[config.mk]
export PLATFORM = asap7
export DESIGN_NAME = led_flow_scheduler
export DESIGN_NICKNAME = d
export VERILOG_FILES = /design/src/rtl/led_flow_pkg.sv /design/src/rtl/led_flow_tick_gen.sv /design/src/rtl/led_flow_scheduler.sv
export SDC_FILE = /design/constraint.sdc
export NUM_CORES = 1
export LEC_CHECK = 0
export ABC_AREA = 1
export BUFFER_PORTS_ARGS = -buffer_cell BUFx2_ASAP7_75t_R
export CAP_MARGIN = 20
export CORE_MARGIN = 0.5
export CORE_UTILIZATION = 50
export CORNER = WC
export DETAILED_ROUTE_END_ITERATION = 7
export MAX_ROUTING_LAYER = M5
export PLACE_DENSITY = 0.7
export SYNTH_ARGS = -nofsm -noshare
export SYNTH_HDL_FRONTEND = slang
export SYNTH_SLANG_ARGS = --single-unit
[constraint.sdc]
# times in ps, capacitances in fF
create_clock -name clk -period 490 [get_ports clk]
set_input_delay 0 -clock clk [delete_from_list [all_inputs] [get_ports clk]]
set_output_delay 0 -clock clk [all_outputs]
set_load 5 [all_outputs]
[src/rtl/led_flow_pkg.sv]
// Shared types and constants for the flowing-light scheduler.
package led_flow_pkg;

  typedef enum logic [1:0] {IDLE, RUN, PAUSE} state_e;
  typedef enum logic [1:0] {ROT_R, ROT_L, BOUNCE, BLINK} mode_e;

  localparam logic [15:0] SEED_R   = 16'h8000;
  localparam logic [15:0] SEED_L   = 16'h0001;
  localparam logic [15:0] BLINK_ON = 16'hFFFF;

  function automatic logic [15:0] seed_of(mode_e m);
    case (m)
      ROT_L:   return SEED_L;
      BLINK:   return BLINK_ON;
      default: return SEED_R;
    endcase
  endfunction

endpackage

[src/rtl/led_flow_tick_gen.sv]
// Step prescaler: counts while enabled and fires a one-cycle tick at
// (TICK_DIV >> speed) - 1. The limit is combinational so speed changes apply at once.
module led_flow_tick_gen #(
  parameter int TICK_DIV = 100_000_000
) (
  input  logic       clk,
  input  logic       rst,
  input  logic       en,
  input  logic       clr,
  input  logic [1:0] speed,
  output logic       tick
);
  localparam int CW = $clog2(TICK_DIV + 1);

  logic [CW-1:0] cnt;
  logic [31:0]   limit;

  assign limit = (32'(TICK_DIV) >> speed) - 32'd1;
  // >= rather than == so a lowered limit below cnt still fires next edge
  assign tick  = en && ({{(32-CW){1'b0}}, cnt} >= limit);

  always_ff @(posedge clk) begin
    if (!rst)      cnt <= '0;
    else if (clr)  cnt <= '0;
    else if (tick) cnt <= '0;
    else if (en)   cnt <= cnt + CW'(1);
  end

endmodule

[src/rtl/led_flow_scheduler.sv]
// 16-LED flowing-light sequencer: IDLE/RUN/PAUSE control, pattern register, mode tracking.
// LED_FLOW_BOUNCE_EN enables the bounce pattern for mode 2; otherwise mode 2 rotates right.
import led_flow_pkg::*;

module led_flow_scheduler #(
  parameter int TICK_DIV = 100_000_000
) (
  input  logic        clk,
  input  logic        rst,
  input  logic        start,
  input  logic        pause,
  input  logic        stop,
  input  logic [1:0]  mode,
  input  logic [1:0]  speed,
  output logic [15:0] led,
  output logic        busy
);
  state_e      state, state_nx;
  mode_e       mode_q, mode_nx, mode_in;
  logic [15:0] led_nx;
  logic        mchg, en, clr, tick, load, step;
`ifdef LED_FLOW_BOUNCE_EN
  logic        dir, dir_nx;   // 0 = moving right, 1 = moving left
`endif

  assign mode_in = mode_e'(mode);
  assign mchg    = (mode_in != mode_q);
  assign busy    = (state != IDLE);

  // counting is suppressed on any edge that stops, pauses or reloads
  assign en  = (state == RUN) && !stop && !pause && !mchg;
  assign clr = stop || ((state == IDLE) && start) || ((state != IDLE) && mchg);

  led_flow_tick_gen #(.TICK_DIV(TICK_DIV)) u_tick (
    .clk   (clk),
    .rst   (rst),
    .en    (en),
    .clr   (clr),
    .speed (speed),
    .tick  (tick)
  );

  always_comb begin
    state_nx = state;
    load     = 1'b0;
    step     = 1'b0;
    if (stop) begin
      state_nx = IDLE;
    end else begin
      case (state)
        IDLE:
          if (start) begin
            state_nx = RUN;
            load     = 1'b1;
          end
        RUN:
          if (mchg) begin
            load = 1'b1;
            if (pause) state_nx = PAUSE;
          end else if (pause) begin
            state_nx = PAUSE;
          end else begin
            step = tick;
          end
        PAUSE:
          if (mchg) begin
            load = 1'b1;
            if (start) state_nx = RUN;
          end else if (start) begin
            state_nx = RUN;
          end
        default: state_nx = IDLE;
      endcase
    end
  end

  always_comb begin
    led_nx  = led;
    mode_nx = mode_q;
`ifdef LED_FLOW_BOUNCE_EN
    dir_nx  = dir;
`endif
    if (stop) begin
      led_nx = '0;
    end else if (load) begin
      led_nx  = seed_of(mode_in);
      mode_nx = mode_in;
`ifdef LED_FLOW_BOUNCE_EN
      dir_nx  = 1'b0;
`endif
    end else if (step) begin
      case (mode_q)
        ROT_L: led_nx = {led[14:0], led[15]};
        BLINK: led_nx = ~led;
`ifdef LED_FLOW_BOUNCE_EN
        BOUNCE:
          if (dir) begin
            led_nx = led << 1;
            if (led_nx == SEED_R) dir_nx = 1'b0;
          end else begin
            led_nx = led >> 1;
            if (led_nx == SEED_L) dir_nx = 1'b1;
          end
`endif
        default: led_nx = {led[0], led[15:1]};
      endcase
    end
  end

  always_ff @(posedge clk) begin
    if (!rst) begin
      state  <= IDLE;
      led    <= '0;
      mode_q <= ROT_R;
`ifdef LED_FLOW_BOUNCE_EN
      dir    <= 1'b0;
`endif
    end else begin
      state  <= state_nx;
      led    <= led_nx;
      mode_q <= mode_nx;
`ifdef LED_FLOW_BOUNCE_EN
      dir    <= dir_nx;
`endif
    end
  end

endmodule

==> results.cfg, run 1 <==
[timing]
finalSetupTns_ps = 0
hold_viol_final = 0
post-route-period-util_pct = 96.64
period_needed_ps = 473.5
drv_slew = 0
maxSlewHeadroom_pct = 57.56
fin_skew_ps = 7.164
setup_viol_count_final = 0
fmax_ghz = 2.112
tightest_slew_ps = 135.8
rsz0062_at_grt = false

[setup_path]
critPathArrivalTime_ps = 535
r2r_cells = 10
r2r-end = u_tick.cnt[10]$_SDFFE_PP0P_
rrSetupSlack_ps = 16
cp_max_fo = 20
crit_start = u_tick.cnt[18]$_SDFFE_PP0P_
cp-end-kind = flip-flop
r2r_start = u_tick.cnt[18]$_SDFFE_PP0P_
endpoint = u_tick.cnt[10]$_SDFFE_PP0P_
worstSetupPathType = flip-flop to flip-flop
cp.required_ps = 552
critical_path.startpoint_type = flip-flop

[floorplan]
die_h_um = 11.87
die_w_um = 11.87
die-area_um2 = 140.9
fp-row-count = 40
core_area_um2 = 116.6
io_pins = 26
start_util_pct = 50.66

[cells_and_area]
area_delta_synth_final_pct = 11.69
fill_cells = 648
nets = 556
drive_gt1_share_pct = 27.47
antenna_cells = 0
final_util_pct = 56.59
finalInstanceArea_um2 = 66.00

[synthesis]
syn_nets = 494
syn_inst = 485
synth_area_um2 = 59.09
netlist_top_cells_count = INVx1, OAI21x1, NOR2x1
synth_area_leaders = DFFHQNx1, OAI21x1, NAND3x1
ys_seq_area_share_pct = 23.19
ys.flop_type = DFFHQNx1
yosys_warnings = 1
ys_types = 34
synth.avg_cell_area_um2 = 0.1218
synth_area_leader_cell = DFFHQNx1
yosysMostFrequentCell = INVx1
async_reset_ff_share_pct = 0
ys_ff_latch = 47
yosys.area.top_type_share_pct = 23.19

[drt]
antenna_left = 0
wl_mm = 1.114
drt_iter0_drc = 60
via_per_inst = 6.872
num_vias = 4302
drtPass1Iterations = 3
detail_route.wl_per_cell_um = 1.780
drc_errors = 0

[cts]
cts-root-buf = BUFx4
path_clk_slew_ps = 39
cts_tree = done
clock_path_buffers = 2
clock-sinks = 47
clk_latency_ps = 85
cts_resized = 0
htreeDepth = 2
numCtsBuffers = 5

[power_and_ir_drop]
ir_drop_mv = 1.266
p_leak_nw = 774.8
power_density_nw_per_um2 = 2490
p_total_uw = 164.4

[placed_design]
portBuffers = 25
placed_cell_area_um2 = 64.08
dp_hpwl_um = 864.6
gp_congestion = 0.6012

[global_route]
grt_pass1_vias = 4116
grt_max_degree = 27
gr-total-overflow = 0
grt_pass1_wl_mm = 1.855
grt_usage_pct = 13.35

[status]
status = finished clean

[job]
max-cap-violations = 0

[min_path]
hold_class = input port to flip-flop
[layout by cell type (no fill, tap or decap), drive strengths merged, types with 3 or more instances in the layout]
master  Yosys  layout
OAI21      51      51
BUF        28      89
AOI221     15      15
OR3         3       3
NOR2       57      57
AND2       14      14
NOR3       10      10
INV        70      70
DFFHQN     47      47
AO21       14      14
XOR2       12      12
AND4       10      10
AND3       33      33
NAND2      37      37
OA21        7       7
AOI21      35      35
NAND3      28      28
[flip-flops by register name, indices dropped and copies added (netlist names)]
name and cells:
led 16, u_tick.cnt 27, state 2, mode_q 2
[per-layer routing]
layer / vias to the layer above / track usage (%) / part of all wire, % / wire (µm)
M1: 1740 / - / - / -
M2: 2365 / 23.67 / 39 / 433
M3: 176 / 21.88 / 53 / 595
M4: 21 / 1.601 / 5.8 / 65
M5: 0 / 2.404 / 1.7 / 19
M6: 0 / - / 0 / 0
M7: - / - / 0 / 0
[final cells by class]
type | count | area (µm²) | area share, %
flip-flops and latches | 47 | 13.71 | 20.76
multi-input cells | 340 | 39.91 | 60.46
clock buffers | 6 | 0.5832 | 0.8836
repair buffers | 83 | 6.342 | 9.609
well taps | 80 | 2.333 | 3.534
inverters | 70 | 3.135 | 4.749
[power by group]
group | switching (mW) | total, mW | internal (mW)
sequential | 0.000512 | 0.0904 | 0.0898
combinational | 0.0199 | 0.0305 | 0.00997
clock | 0.0273 | 0.0434 | 0.0161
[timing repair]
action,4_1_cts,5_1_grt
hold buffers,14,0
setup buffers,0,4
endpoints found under the setup margin,0,3
hold endpoints to repair,6,0
[per-stage QoR]
stage	instances	hold slack [ps]	worst slack, ps
after floorplan	485	9.792	0.3906
after global placement	602	41.26	20.58
after detailed placement	602	42.94	12.66
after CTS	622	10.89	16.31
after global routing	626	13.27	0.1002
final	626	14.14	16.48
[cell families after synthesis]
| family | synth area share, % |
|---|---|
| XOR/XNOR | 3.800 |
| buffers and inverters | 9.499 |
| AO/OA/AOI/OAI | 27.34 |
| AND/OR/NAND/NOR | 35.95 |
| adder cells (fa/ha/maj) | 0.2221 |
| flip-flops | 23.19 |
[critical path, stage by stage (launching register included)]
cell and delay [ps]:
DFFHQNx1 106, INVx1 34, OAI21x1 25, NAND2x1 21, NAND2x1 27, NOR2x1 26
NAND3x1 30, AOI21x1 23, OAI21x1 37, BUFx6f 61, AND4x1 56
[worst min path at each step]
stage / from / end / slack, ps / cells after the start
floorplan: rst / mode_q[0]$_SDFFE_PN0P_ / 10 / 2
global placement: rst / mode_q[0]$_SDFFE_PN0P_ / 41 / 3
detailed placement: rst / mode_q[0]$_SDFFE_PN0P_ / 43 / 3
CTS: mode[1] / led[15]$_SDFFE_PP0P_ / 11 / 5
global route: mode[1] / led[15]$_SDFFE_PP0P_ / 13 / 5
finish: mode[1] / led[15]$_SDFFE_PP0P_ / 14 / 5
No activity file was read; power rests on OpenSTA's default activity.
==> run 2: changes to the inputs <==
- PLACE_DENSITY: 0.7 -> 0.79
==> run 2 against run 1 <==
Critical path depth shrank 1. Flip-flop and latch count is the same. Global-route usage shrank 0.15 points. Die area is the same. Setup slack gained 6.7 ps. Final area grew 0.35%. Register-to-register slack gained 7 ps.
==> results.cfg, run 2 (synthesized netlist as in run 1, its figures left out) <==
[min_path]
hold_class = input port to flip-flop
holdPathStages = 5

[cts]
htreeDepth = 2
clk_latency_ps = 86
cts-root-buf = BUFx4
clock-sinks = 47
numCtsBuffers = 5
path_clk_slew_ps = 44
clock_path_buffers = 2
cts_tree = done

[setup_path]
cp.required_ps = 553
cp-end-kind = flip-flop
cp_max_fo = 18
critical_path.cell_chain = NAND3x1 > NAND2x1 > NAND2x2 > NOR2x2 > NAND3x1 > AOI21x1 > OAI21x1 > BUFx6f > AND4x1
cpMostUsedCell = NAND3x1
critPathArrivalTime_ps = 530
r2r_cells = 9
worst_path_max_delay_cell = DFFHQNx1
timing.critical_path.slowest_cell_delay_ps = 110
cp.depth = 9
worstSetupPathType = flip-flop to flip-flop
critical_path.startpoint_type = flip-flop
crit_family = simple AND/OR/NAND/NOR gates
path_buf_inv = 1

[global_route]
grt_max_degree = 19
grt_pass1_vias = 4116
gr-total-overflow = 0
grt_usage_pct = 13.20
grt_pass1_wl_mm = 1.857

[cells_and_area]
stdcell_count = 625
regMostFlops = u_tick.cnt
mostFrequentLayoutCells = BUFx2, INVx1, OAI21x1
antenna_cells = 0
area_delta_synth_final_pct = 12.09
largest_register_ffs = 27
drive_gt1_share_pct = 27.34
final_common_cell = BUFx2
largestRegisters = u_tick.cnt (27), led (16)
nets = 553

[placed_design]
gp_congestion = 0.6015
dp_hpwl_um = 854.7
portBuffers = 25
placed_cells = 604

[floorplan]
die_w_um = 11.87
start_util_pct = 50.66
core_area_um2 = 116.6
io_pins = 26
die-area_um2 = 140.9
fp-row-count = 40
die_h_um = 11.87

[timing]
hold_viol_final = 0
drv_slew = 0
tightest_slew_ps = 172.6
period_needed_ps = 466.8
rsz0062_at_grt = false
fin_skew_ps = 6.948
post-route-period-util_pct = 95.27
finalSetupTns_ps = 0
setup_viol_count_final = 0
fmax_ghz = 2.142
maxSlewHeadroom_pct = 46.05

[power_and_ir_drop]
ir_drop_mv = 1.272
p_leak_nw = 780.4
power_density_nw_per_um2 = 2651

[drt]
detail_route.wl_per_cell_um = 1.755
drtPass1Iterations = 4
drc_errors = 0
via_per_inst = 6.781
num_vias = 4238
drt_iter0_drc = 86
wl_mm = 1.097
antenna_left = 0

[status]
status = finished clean

[job]
max-cap-violations = 0
## run 2: changes by cell type in the layout (fill, tap and decap cells not counted), sizes merged
cell  change
INV       +1
BUF       -2
## run 2: layout make-up
cell class / instances / area, µm²
multi-input combinational: 340 / 39.91
tap: 80 / 2.333
inverter: 70 / 3.135
fill: 578 / 50.40
sequential: 47 / 13.71
clock buffer: 7 / 0.8311
timing repair buffer: 80 / 6.255
clock inverter: 1 / 0.07290
## run 2: routing by layer
layer	share of wire (%)	wire [µm]	global-route usage, %
M3	53	582	21.59
M5	1.5	17	2.103
M4	5.3	58	1.397
M7	0	0	-
M6	0	0	-
M2	40	438	23.85
## run 2: timing repair
| item | CTS | global route |
|---|---|---|
| endpoints found under the hold margin | 6 | 0 |
| gates resized for setup | 0 | 1 |
| setup endpoints to repair | 0 | 10 |
| hold buffers | 12 | 0 |
| setup buffers | 0 | 1 |
## run 2: power by group
| part | internal (mW) | switching [mW] |
|---|---|---|
| combinational | 0.00980 | 0.0200 |
| clock | 0.0247 | 0.0301 |
| sequential | 0.0897 | 0.000533 |
| total | 0.124 | 0.0506 |
## run 2: worst register-to-register path, delay by kind of cell (launching register included)
family	cells	stage delay, ps
and+or+nand+nor	6	215
AOI/OAI and AO/OA	2	60
buffers and inverters	1	59
DFF	1	110
## run 2: stage by stage
stage | power (mW) | hold WS (ps) | area (µm²) | setup slack [ps] | util (%)
2_1_floorplan | 0.1197 | 9.792 | 59.31 | 0.3906 | -
3_3_place_gp | 0.1231 | 41.05 | 64.36 | 19.23 | 55.18
3_5_place_dp | 0.1234 | 41.80 | 64.36 | 8.497 | 55.18
4_1_cts | 0.1760 | 6.395 | 66.13 | 7.250 | 56.70
5_1_grt | 0.1792 | 8.229 | 66.24 | 3.160 | 56.79
6_report | 0.1756 | 8.061 | 66.24 | 23.20 | 56.79
## run 2: worst paths after layout
check | slack, ps | from | to
setup / recovery | 23 | u_tick.cnt[15]$_SDFFE_PP0P_ | u_tick.cnt[7]$_SDFFE_PP0P_
hold / removal | 8 | mode[1] | led[15]$_SDFFE_PP0P_
setup reg to reg | 23 | u_tick.cnt[15]$_SDFFE_PP0P_ | u_tick.cnt[7]$_SDFFE_PP0P_
hold reg to reg | 109 | u_tick.cnt[0]$_SDFFE_PP0P_ | u_tick.cnt[0]$_SDFFE_PP0P_
